<file path="config.mk">
export PLATFORM = asap7
export DESIGN_NAME = multicycle_control
export DESIGN_NICKNAME = d
export VERILOG_FILES = /design/src/rtl/mc_ctrl_pkg.sv /design/src/rtl/mc_ctrl_decode.sv /design/src/rtl/multicycle_control.sv
export SDC_FILE = /design/constraint.sdc
export NUM_CORES = 1
export LEC_CHECK = 0
export BUFFER_PORTS_ARGS = -buffer_cell BUFx2_ASAP7_75t_R
export CORE_MARGIN = 2.5
export CORE_UTILIZATION = 54
export CORNER = TC
export CTS_BUF_LIST = BUFx16f_ASAP7_75t_R
export CTS_CLUSTER_SIZE = 8
export DETAILED_ROUTE_END_ITERATION = 8
export PLACE_DENSITY = 0.8
export SYNTH_ARGS = -nofsm -noshare
export SYNTH_HDL_FRONTEND = slang
export SYNTH_SLANG_ARGS = --single-unit
</file>
<file path="constraint.sdc">
# times in ps, capacitances in fF
create_clock -name clk -period 654 [get_ports clk]
set_input_delay 196.2 -clock clk [delete_from_list [all_inputs] [get_ports clk]]
set_output_delay 196.2 -clock clk [all_outputs]
set_load 5 [all_outputs]
</file>
<file path="src/rtl/mc_ctrl_pkg.sv">
// Shared state, opcode and control-field encodings for the
// multicycle MIPS control unit.
package mc_ctrl_pkg;

   typedef enum logic [3:0] {
      FETCH    = 4'd0,
      DECODE   = 4'd1,
      MEMADR   = 4'd2,
      MEMRD    = 4'd3,
      MEMWB    = 4'd4,
      MEMWR    = 4'd5,
      RTYPE_EX = 4'd6,
      RTYPE_WB = 4'd7,
      ADDI_EX  = 4'd8,
      ADDI_WB  = 4'd9,
      BRANCH   = 4'd10,
      JUMP     = 4'd11
   } state_t;

   localparam logic [5:0] OP_RTYPE = 6'b000000;
   localparam logic [5:0] OP_LW    = 6'b100011;
   localparam logic [5:0] OP_SW    = 6'b101011;
   localparam logic [5:0] OP_ADDI  = 6'b001000;
   localparam logic [5:0] OP_BEQ   = 6'b000100;
   localparam logic [5:0] OP_BNE   = 6'b000101;
   localparam logic [5:0] OP_J     = 6'b000010;

   localparam logic [1:0] ALU_RTYPE = 2'b00;
   localparam logic [1:0] ALU_ADD   = 2'b01;
   localparam logic [1:0] ALU_BEQ   = 2'b10;
   localparam logic [1:0] ALU_BNE   = 2'b11;

   localparam logic [1:0] SRCB_RT    = 2'b00;
   localparam logic [1:0] SRCB_FOUR  = 2'b01;
   localparam logic [1:0] SRCB_IMM   = 2'b10;
   localparam logic [1:0] SRCB_IMMSH = 2'b11;

   localparam logic [1:0] PCSRC_ALU    = 2'b00;
   localparam logic [1:0] PCSRC_ALUOUT = 2'b01;
   localparam logic [1:0] PCSRC_JUMP   = 2'b10;

   typedef struct packed {
      logic       pc_write;
      logic       pc_write_cond;
      logic       iord;
      logic       mem_read;
      logic       mem_write;
      logic       ir_write;
      logic       mem_to_reg;
      logic       dst_reg;
      logic       reg_write;
      logic       alu_src_a;
      logic [1:0] alu_src_b;
      logic [1:0] alu_op;
      logic [1:0] pc_source;
   } ctrl_t;

endpackage

</file>
<file path="src/rtl/mc_ctrl_decode.sv">
// Combinational decode: current state plus opcode to datapath
// controls, next state, trap and retire strobes.
module mc_ctrl_decode
   import mc_ctrl_pkg::*;
#(
   parameter int unsigned OP_W    = 6,
   parameter bit          TRAP_EN = 1'b1
) (
   input  state_t          state_i,
   input  logic [OP_W-1:0] opcode_i,
   input  logic [OP_W-1:0] op_q_i,
   input  logic            ready_i,
   output ctrl_t           ctrl_o,
   output state_t          next_o,
   output logic            illegal_o,
   output logic            done_o
);

   always_comb begin
      ctrl_o    = '0;
      next_o    = FETCH;
      illegal_o = 1'b0;
      done_o    = 1'b0;
      case (state_i)
         FETCH: begin
            ctrl_o.mem_read  = 1'b1;
            ctrl_o.alu_src_b = SRCB_FOUR;
            ctrl_o.alu_op    = ALU_ADD;
            ctrl_o.ir_write  = ready_i;
            ctrl_o.pc_write  = ready_i;
            next_o = ready_i ? DECODE : FETCH;
         end
         DECODE: begin
            ctrl_o.alu_src_b = SRCB_IMMSH;
            ctrl_o.alu_op    = ALU_ADD;
            unique case (1'b1)
               opcode_i == OP_W'(OP_RTYPE): next_o = RTYPE_EX;
               opcode_i == OP_W'(OP_LW),
               opcode_i == OP_W'(OP_SW):    next_o = MEMADR;
               opcode_i == OP_W'(OP_ADDI):  next_o = ADDI_EX;
               opcode_i == OP_W'(OP_BEQ),
               opcode_i == OP_W'(OP_BNE):   next_o = BRANCH;
               opcode_i == OP_W'(OP_J):     next_o = JUMP;
               default: begin
                  next_o    = FETCH;
                  illegal_o = TRAP_EN;
                  done_o    = 1'b1;
               end
            endcase
         end
         MEMADR: begin
            ctrl_o.alu_src_a = 1'b1;
            ctrl_o.alu_src_b = SRCB_IMM;
            ctrl_o.alu_op    = ALU_ADD;
            next_o = (op_q_i == OP_W'(OP_LW)) ? MEMRD : MEMWR;
         end
         MEMRD: begin
            ctrl_o.mem_read = 1'b1;
            ctrl_o.iord     = 1'b1;
            next_o = ready_i ? MEMWB : MEMRD;
         end
         MEMWB: begin
            ctrl_o.reg_write  = 1'b1;
            ctrl_o.mem_to_reg = 1'b1;
            done_o = 1'b1;
         end
         MEMWR: begin
            ctrl_o.mem_write = 1'b1;
            ctrl_o.iord      = 1'b1;
            next_o = ready_i ? FETCH : MEMWR;
            done_o = ready_i;
         end
         RTYPE_EX: begin
            ctrl_o.alu_src_a = 1'b1;
            ctrl_o.alu_src_b = SRCB_RT;
            ctrl_o.alu_op    = ALU_RTYPE;
            next_o = RTYPE_WB;
         end
         RTYPE_WB: begin
            ctrl_o.reg_write = 1'b1;
            ctrl_o.dst_reg   = 1'b1;
            done_o = 1'b1;
         end
         ADDI_EX: begin
            ctrl_o.alu_src_a = 1'b1;
            ctrl_o.alu_src_b = SRCB_IMM;
            ctrl_o.alu_op    = ALU_ADD;
            next_o = ADDI_WB;
         end
         ADDI_WB: begin
            ctrl_o.reg_write = 1'b1;
            done_o = 1'b1;
         end
         BRANCH: begin
            ctrl_o.alu_src_a     = 1'b1;
            ctrl_o.alu_src_b     = SRCB_RT;
            ctrl_o.pc_write_cond = 1'b1;
            ctrl_o.pc_source     = PCSRC_ALUOUT;
            ctrl_o.alu_op = (op_q_i == OP_W'(OP_BNE)) ? ALU_BNE : ALU_BEQ;
            done_o = 1'b1;
         end
         JUMP: begin
            ctrl_o.pc_write  = 1'b1;
            ctrl_o.pc_source = PCSRC_JUMP;
            done_o = 1'b1;
         end
         default: next_o = FETCH;
      endcase
   end

endmodule

</file>
<file path="src/rtl/multicycle_control.sv">
// Multicycle MIPS control FSM: state, latched opcode and the
// retired-instruction counter around the decode block.
module multicycle_control
   import mc_ctrl_pkg::*;
#(
   parameter int unsigned OP_W          = 6,
   parameter int unsigned ALUOP_W       = 2,
   parameter bit          MEM_HANDSHAKE = 1'b1,
   parameter bit          TRAP_EN       = 1'b1,
   parameter int unsigned CNT_W         = 32
) (
   input  logic               clk,
   input  logic               rst_n,
   input  logic [OP_W-1:0]    opcode,
   input  logic               mem_ready,
   output logic               PCWrite,
   output logic               PCWriteCond,
   output logic               IorD,
   output logic               MemRead,
   output logic               MemWrite,
   output logic               IRWrite,
   output logic               MemtoReg,
   output logic               dstReg,
   output logic               RegWrite,
   output logic               ALUSrcA,
   output logic [1:0]         ALUSrcB,
   output logic [ALUOP_W-1:0] ALUop,
   output logic [1:0]         PCSource,
   output logic               illegal_op,
   output logic               instr_done,
   output logic [CNT_W-1:0]   instr_count,
   output logic [3:0]         state_dbg
);

   state_t            state_q, state_d;
   logic [OP_W-1:0]   op_q;
   logic [CNT_W-1:0]  cnt_q, cnt_d;
   ctrl_t             ctrl;
   logic              ready, illegal, done;

   assign ready = MEM_HANDSHAKE ? mem_ready : 1'b1;

   mc_ctrl_decode #(
      .OP_W    (OP_W),
      .TRAP_EN (TRAP_EN)
   ) u_decode (
      .state_i   (state_q),
      .opcode_i  (opcode),
      .op_q_i    (op_q),
      .ready_i   (ready),
      .ctrl_o    (ctrl),
      .next_o    (state_d),
      .illegal_o (illegal),
      .done_o    (done)
   );

   assign cnt_d = done ? cnt_q + CNT_W'(1) : cnt_q;

   always_ff @(posedge clk) begin
      if (!rst_n) begin
         state_q <= FETCH;
         op_q    <= '0;
         cnt_q   <= '0;
      end else begin
         state_q <= state_d;
         cnt_q   <= cnt_d;
         if (state_q == DECODE) op_q <= opcode;
      end
   end

   // Write-type strobes are held off for the whole reset window.
   assign PCWrite     = ctrl.pc_write & rst_n;
   assign PCWriteCond = ctrl.pc_write_cond & rst_n;
   assign IRWrite     = ctrl.ir_write & rst_n;
   assign RegWrite    = ctrl.reg_write & rst_n;
   assign MemWrite    = ctrl.mem_write & rst_n;
   assign illegal_op  = illegal & rst_n;
   assign instr_done  = done & rst_n;

   assign IorD        = ctrl.iord;
   assign MemRead     = ctrl.mem_read;
   assign MemtoReg    = ctrl.mem_to_reg;
   assign dstReg      = ctrl.dst_reg;
   assign ALUSrcA     = ctrl.alu_src_a;
   assign ALUSrcB     = ctrl.alu_src_b;
   assign ALUop       = ALUOP_W'(ctrl.alu_op);
   assign PCSource    = ctrl.pc_source;
   assign instr_count = cnt_q;
   assign state_dbg   = state_q;

endmodule

</file>
==> flow_metrics.tcl, run 1 <==
set metrics [dict create \
    crit_start "opcode[5]" \
    drv_slew 0 \
    wl_m4_um 99 \
    critical_path.max_fanout 9 \
    routed_via_density 7.290 \
    drive_gt1_share_pct 38.17 \
    crit_end "instr_done" \
    cp.arrival_ps 406 \
    cp-end-kind "output pin" \
    synth_compound_area_share_pct 21.72 \
    io_pins 63 \
    ys_types 29 \
    start_util_pct 55.74 \
    overflow 0 \
    grt_max_degree 44 \
    place.detailed.hpwl_um 668.5 \
    n_antenna_cell 0 \
    tightest_slew_ps 135.9 \
    dieWidth_um 13.59 \
    synth-main-ff-cell "DFFHQNx1" \
    final_cell_mix "BUFx2, INVx1, DFFHQNx1" \
    reg2reg_depth 8 \
    crit_type "in -> out" \
    status "completed" \
    ir_worst_vdd_mv 2.690 \
    r2r_slack_ps 189 \
    finalSetupTns_ps 0 \
    r2r_start "state_dbg[0]" \
    holdCritPathClass "reg -> reg" \
    yosysTopAreaCell "DFFHQNx1" \
    nNetsFinal 401 \
    fillers 421 \
    drtAntennaViolNets 0 \
    ys_ff_latch 42 \
    routabilityCongestion 0.5464 \
    cts_buffers 5 \
    fin_hold_ws_ps 56.30 \
    fmax_mhz 1660 \
    synthesis.instances 341 \
    finalWirelength_um 891 \
    synth.area.top_cells "DFFHQNx1, OR3x1, OA211x2, INVx1, OR4x1" \
    cts.sinks 42 \
    area_growth_pct 16.96 \
    synth_comb_area_leader "simple AND/OR/NAND/NOR gates" \
    dr.pass1.iters 4 \
    hold_viol 0 \
    synthAdderAreaFrac_pct 0 \
    cts_max_path_buffers 2 \
    final-seq-area_um2 12.25 \
    postSynth.asyncResetShare_pct 0 \
    wl_m2_um 322 \
    synth_simple_gate_area_share_pct 32.67 \
    reg2reg_to "instr_count[10]" \
    ctsResizeCount 0 \
    rsz0062_at_grt "false" \
    die_y_um 13.59 \
    cts_hold_buf 0 \
    seq_area_frac_synth_pct 30.77 \
    coreArea_um2 71.41 \
    cts_tree "built" \
    min_period_ps 602.4 \
    multi_input_area_um2 23.58 \
    layout_commonest_cell "BUFx2" \
    slew_headroom_pct 57.53 \
    netlist_area_um2 39.80 \
    yosysTopAreaCellShare_pct 30.77 \
    yosys_warnings 1 \
    cts_setup_buffers 0 \
    htreeDepth 2 \
    clk_latency_ps 40 \
    required_ps 458 \
    powerDensity_mw_per_mm2 4016 \
    period_share_pct 92.11 \
    track_usage_pct 5.722 \
    num_rows 31 \
    setup_viol 0 \
    grt_pass1_vias 2883 \
    skew_ps 2.433 \
    vias 3317 \
    wl_per_cell_um 1.958 \
    io_buffers 62 \
    drc 0 \
    syn_area_per_cell_um2 0.1167 \
    path_clk_slew_ps 11 \
    leakage_nw 46.20 \
    dieArea_um2 184.6 \
    synthesis.nets 350 \
    grt_first_pass_wirelength_um 1405 \
    drv_cap 0 \
    synth_xor_area_share_pct 4.835 \
    dr_wl_m3_um 436 \
    start_kind "primary input" \
    drt_iter0_drc 139 \
    clockRootBuffer "BUFx16f" \
]
routing by layer:
layer | share of wire, % | global-route usage (%) | vias to the layer above
M1 | - | - | 1295
M5 | 3.4 | 1.265 | 2
M4 | 11 | 2.679 | 48
M6 | 0 | 0 | 2
M3 | 49 | 11.57 | 217
M7 | 0.11 | 0 | -
M2 | 36 | 12.16 | 1753
synth_stat cells (9+ instances only):
master     n
OAI21x1   18
DFFHQNx1  42
BUFx2     20
NOR2x1    12
AND2x2    19
OR4x1     21
INVx1     49
OR5x1     10
OR2x2     10
OA211x2   19
AOI21x1    9
OA21x2    13
OR3x1     27
NAND2x1   10
AO21x1    10
AND3x1    17
area by class of cell:
cell class | count | area share [%]
inverter | 50 | 4.729
tap | 62 | 3.883
multi-input combinational | 226 | 50.64
sequential | 42 | 26.31
clock inverter | 3 | 0.3445
clock buffer | 5 | 3.445
timing repair buffer | 67 | 10.65
how the worst min path moves through the flow:
stage	startpoint	cells past startpoint	slack (ps)	end
2_1_floorplan	instr_count[10]	1	54	instr_count[10]
6_report	instr_count[10]	1	56	instr_count[10]
3_5_place_dp	instr_count[10]	1	57	instr_count[10]
4_1_cts	instr_count[10]	1	57	instr_count[10]
5_1_grt	instr_count[10]	1	58	instr_count[10]
3_3_place_gp	instr_count[10]	1	56	instr_count[10]
state kept, by name, indices dropped and copies added, names as in the netlist:
| signal | cells |
|---|---|
| instr_count | 32 |
| op_q | 6 |
| state_dbg | 4 |
per-stage QoR:
step	util (%)	area (µm²)	setup slack, ps	total power [mW]	cells
2_1_floorplan	-	39.80	29.91	0.1004	341
3_5_place_dp	62.72	44.79	51.73	0.1047	447
4_1_cts	65.19	46.55	51.57	0.1871	455
6_report	65.19	46.55	51.63	0.1870	455
3_3_place_gp	62.72	44.79	54.53	0.1044	447
5_1_grt	65.19	46.55	43.19	0.1906	455
cell families after synthesis:
group / Yosys count
flops: 42
simple gates: 137
xor+xnor: 12
buf+inv: 73
compound gates: 77
worst max-delay path, stage by stage:
cell and delay, ps:
BUFx2 23, OR4x1 43, OR3x1 34, AND4x1 39, NOR2x1 24, NOR2x1 14, BUFx2 30
where the power goes:
group | leakage [nW] | switching, mW | internal (mW)
Clock | 2.69 | 0.0304 | 0.0538
Combinational | 34.3 | 0.0145 | 0.00807
Sequential | 9.23 | 0.00122 | 0.0789
No activity file was read; power rests on OpenSTA's default activity.
==> run 2: changes to the inputs <==
CORE_MARGIN = 1   (was 2.5)
clock period = 557 ps   (was 654 ps; I/O delays follow)
==> flow_metrics.tcl, run 2 (synthesis gave the netlist of run 1 again) <==
set metrics [dict create \
    cts_buffers 5 \
    clk_latency_ps 40 \
    dieWidth_um 10.59 \
    ctsResizeCount 0 \
    r2r_slack_ps 148 \
    power.total_uw 217.6 \
    holdCritPathClass "reg -> reg" \
    path_cells "BUFx2 -> OR4x1 -> OR3x1 -> AND4x1 -> NOR2x1 -> NOR2x1 -> BUFx2" \
    largest_reg_flops 32 \
    routed_via_density 7.133 \
    rsz0062_at_grt "false" \
    cp-end-kind "output pin" \
    finalWirelength_um 809 \
    fmax_mhz 1910 \
    reg2reg_depth 7 \
    path_buf_inv 2 \
    slowest_stage "OR4x1" \
    crit_type "in -> out" \
    coreArea_um2 71.41 \
    powerDensity_mw_per_mm2 4655 \
    htreeDepth 2 \
    reg2reg_to "instr_count[9]" \
    drt_iter0_drc 80 \
    cts_max_path_buffers 2 \
    dr_wl_m3_um 398 \
    ir_worst_vdd_mv 1.945 \
    track_usage_pct 8.754 \
    io_pins 63 \
    skew_ps 2.367 \
    drc 0 \
    min_period_ps 523.5 \
    drv_slew 0 \
    cts_hold_buf 0 \
    critPathMaxStageDelay_ps 44 \
    leakage_nw 46.53 \
    min-delay-start "instr_count[10]" \
    io_buffers 62 \
    drv_cap 0 \
    start_kind "primary input" \
    grt_first_pass_wirelength_um 1310 \
    cp.arrival_ps 356 \
    die_y_um 10.59 \
    finalSetupTns_ps 0 \
    area_growth_pct 17.44 \
    path_clk_slew_ps 11 \
    grt_max_degree 44 \
    nNetsFinal 404 \
    vias 3260 \
    wl_m4_um 80 \
    crit_end "instr_done" \
    r2r_start "state_dbg[1]" \
    hold_viol 0 \
    setup_viol 0 \
    clockRootBuffer "BUFx16f" \
    final_cell_mix "BUFx2, INVx1, DFFHQNx1" \
    cts.sinks 42 \
    grt_pass1_vias 2983 \
    slew_headroom_pct 59.02 \
    critical_path.max_fanout 6 \
    tightest_slew_ps 131.1 \
    start_util_pct 55.74 \
    status "completed" \
    wl_per_cell_um 1.770 \
    num_rows 31 \
    required_ps 390 \
    dr.pass1.iters 4 \
    dieArea_um2 112.0 \
    drive_gt1_share_pct 38.23 \
    wl_m2_um 308 \
    overflow 0 \
    cp_top_family "simple AND/OR/NAND/NOR gates" \
    routabilityCongestion 0.5458 \
    layout_commonest_cell "BUFx2" \
    worst-path-stages 7 \
    period_share_pct 93.99 \
    place.detailed.hpwl_um 603.3 \
    n_antenna_cell 0 \
    cts_tree "built" \
    cts_setup_buffers 0 \
    crit_start "opcode[5]" \
    drtAntennaViolNets 0 \
]
## run 2: final cells by class
| cell class | count | area (µm²) |
|---|---|---|
| Clock buffer | 5 | 1.604 |
| Fill cell | 428 | 24.67 |
| Sequential cell | 42 | 12.25 |
| Timing Repair Buffer | 70 | 5.220 |
| Inverter | 50 | 2.202 |
| Clock inverter | 2 | 0.08748 |
| Multi-Input combinational cell | 226 | 23.58 |
| Tap cell | 62 | 1.808 |
## run 2: how the worst min path moves through the flow
stage | to | slack [ps] | cells past startpoint
floorplan | instr_count[10] | 54 | 1
global placement | instr_count[10] | 58 | 1
detailed placement | instr_count[10] | 58 | 1
CTS | instr_count[10] | 59 | 1
global route | instr_count[10] | 60 | 1
finish | instr_count[10] | 59 | 1
## run 2: worst reg2reg max path, stage delays in order, from the launching register on
cell and delay [ps]:
DFFHQNx1 97, INVx1 58, OR4x1 47, AO32x1 36, NOR2x1 18, BUFx3 70
OR4x1 43, AND3x1 26
## run 2: per-stage QoR
stage | utilization [%] | std cells | setup WS, ps | hold slack [ps] | instance area (µm²)
after global routing | 65.46 | 457 | 25.53 | 59.86 | 46.74
after global placement | 63.09 | 450 | 34.54 | 57.62 | 45.05
after floorplan | - | 341 | 3.335 | 53.86 | 39.82
final | 65.46 | 457 | 33.45 | 58.59 | 46.74
after detailed placement | 63.09 | 450 | 32.35 | 58.39 | 45.05
after CTS | 65.46 | 457 | 31.98 | 58.56 | 46.74
## run 2: routing by layer
metal	GRT usage (%)	up-vias	part of all wire [%]
M1	-	1300	-
M2	19.91	1717	38
M3	17.80	201	49
M4	2.866	42	9.9
M5	1.774	0	2.7
M6	0	0	0
M7	0	-	0
## run 2: report_power, final
| part | switching [mW] | internal [mW] |
|---|---|---|
| clock network | 0.0337 | 0.0626 |
| logic | 0.0171 | 0.00991 |
| registers | 0.00151 | 0.0928 |
==> run 3: changes to the inputs <==
SYNTH_HIERARCHICAL = 1   (was unset)
SYNTH_MINIMUM_KEEP_SIZE = 0   (was unset)
==> flow_metrics.tcl, run 3 <==
set metrics [dict create \
    clockRootBuffer "BUFx16f" \
    routed_via_density 6.674 \
    ys_ff_latch 42 \
    grt_first_pass_wirelength_um 1208 \
    drv_cap 0 \
    coreArea_um2 67.80 \
    final_cell_mix "BUFx2, INVx1, DFFHQNx1" \
    status "completed" \
    slew_headroom_pct 58.78 \
    dieWidth_um 10.45 \
    dr.pass1.iters 3 \
    skew_ps 2.299 \
    nNetsFinal 396 \
    rsz0062_at_grt "false" \
    dpl_cell_area_um2 43.68 \
    routabilityCongestion 0.5399 \
    synth.most_common_cell "INVx1" \
    yosysTopAreaCell "DFFHQNx1" \
    wl_per_cell_um 1.641 \
    drt_iter0_drc 81 \
    setup_viol 0 \
    vias 2990 \
    synth-main-ff-cell "DFFHQNx1" \
    yosys_warnings 33 \
    ir_worst_vdd_mv 1.670 \
    layout_commonest_cell "BUFx2" \
    synth.area.top_cells "DFFHQNx1, AND2x2, OR3x1, XNOR2x2, INVx1" \
    hold_viol 0 \
    critical_path.max_fanout 5 \
    cts_setup_buffers 0 \
    syn_area_per_cell_um2 0.1168 \
    cp-end-kind "output pin" \
    min_period_ps 534.1 \
    yosysTopAreaCellShare_pct 31.78 \
    synthesis.nets 339 \
    largest_reg_flops 32 \
    grt_max_degree 26 \
    cts.sinks 42 \
    finalSetupTns_ps 0 \
    overflow 0 \
    fillers 390 \
    cts_buffers 5 \
    cts_hold_buf 0 \
    ctsResizeCount 0 \
    clk_latency_ps 40 \
    drive_gt1_share_pct 40.98 \
    leakage_nw 46.76 \
    htreeDepth 2 \
    period_share_pct 95.88 \
    holdCritPathClass "reg -> reg" \
    die_y_um 10.45 \
    netlist_area_um2 38.54 \
    stdcell_area_um2 45.45 \
    start_kind "primary input" \
    io_buffers 62 \
    required_ps 390 \
    n_antenna_cell 0 \
    postSynth.asyncResetShare_pct 0 \
    path_clk_slew_ps 10 \
    place.detailed.hpwl_um 562.4 \
    io_pins 63 \
    crit_type "in -> out" \
    drtAntennaViolNets 0 \
    dieArea_um2 109.1 \
    ys_types 32 \
    cp.arrival_ps 367 \
    area_growth_pct 17.93 \
    start_util_pct 56.84 \
    finalWirelength_um 735 \
    fin_util_pct 67.03 \
    track_usage_pct 8.245 \
    fmax_mhz 1872 \
    seq_area_frac_synth_pct 31.78 \
    grt_pass1_vias 2794 \
    cts_max_path_buffers 2 \
    cts_tree "built" \
    drc 0 \
    tightest_slew_ps 131.9 \
    num_rows 30 \
    powerDensity_mw_per_mm2 4736 \
    synthesis.instances 330 \
    synth_commonest_cells "INVx1, DFFHQNx1, AND2x2, OR3x1, AND3x1" \
    drv_slew 0 \
]
[run 3: cell types whose count changed after synthesis, sizes merged, moves of 5 or more]
| cell | delta |
|---|---|
| OAI21 | -7 |
| OA211 | -11 |
| INV | +6 |
| AND3 | +9 |
| AOI21 | -8 |
| OR4 | -6 |
| AND2 | +20 |
| OA21 | -9 |
| BUF | -6 |
| OR2 | -5 |
| XNOR2 | +9 |
| OR3 | +5 |
[run 3: cell type report]
class                      instances  area (µm²)  share of cell area, %
sequential                        42       12.25                  26.95
clock buffer                       5       1.604                  3.529
inverter                          56       2.508                  5.518
multi-input combinational        215       22.22                  48.89
clock inverter                     3      0.1604                 0.3529
timing repair buffer              67       4.957                  10.91
tap                               60       1.750                  3.850
[run 3: critical path, cell delays in order]
cell	delay, ps
BUFx2	17
BUFx3	21
AND2x2	22
AO211x2	25
AND2x2	21
AO32x1	38
AND2x2	27
BUFx2	27
[run 3: final timing paths]
path,startpoint,to,slack [ps],cells after the start
max,opcode[1],instr_done,23,8
min reg2reg,instr_count[2],instr_count[2],73,2
max reg2reg,state_dbg[1],instr_count[23],133,9
min,instr_count[2],instr_count[2],73,2
[run 3: kinds of logic after synthesis]
group / count (synthesis) / share of synthesized area [%]
AO/OA/AOI/OAI: 40 / 11.96
XOR/XNOR: 19 / 7.983
buffers and inverters: 73 / 10.56
flip-flops: 42 / 31.78
AND/OR/NAND/NOR: 156 / 37.72
[run 3: stage by stage]
| step | total power [mW] | hold slack, ps | setup WS, ps | instances |
|---|---|---|---|---|
| after floorplan | 0.1133 | 69.24 | 70.50 | 330 |
| after global placement | 0.1181 | 72.28 | 24.60 | 440 |
| after detailed placement | 0.1182 | 73.02 | 23.46 | 440 |
| after CTS | 0.2156 | 73.74 | 23.45 | 448 |
| after global routing | 0.2193 | 76.43 | 18.71 | 448 |
| final | 0.2152 | 73.43 | 22.94 | 448 |
[run 3: layer usage]
metal	wire length [µm]	part of all wire, %	GRT usage, %
M3	372	51	17.10
M4	58	7.9	3.158
M5	30	4.1	2.635
M6	0	0	0
M7	0	0	0
M2	274	37	17.17
[run 3: where the power goes]
group / switching [mW] / internal (mW) / leakage (nW)
clock: 0.0360 / 0.0632 / 2.69
sequential: 0.00124 / 0.0924 / 9.23
combinational: 0.0127 / 0.00960 / 34.8
total: 0.0500 / 0.165 / 46.8
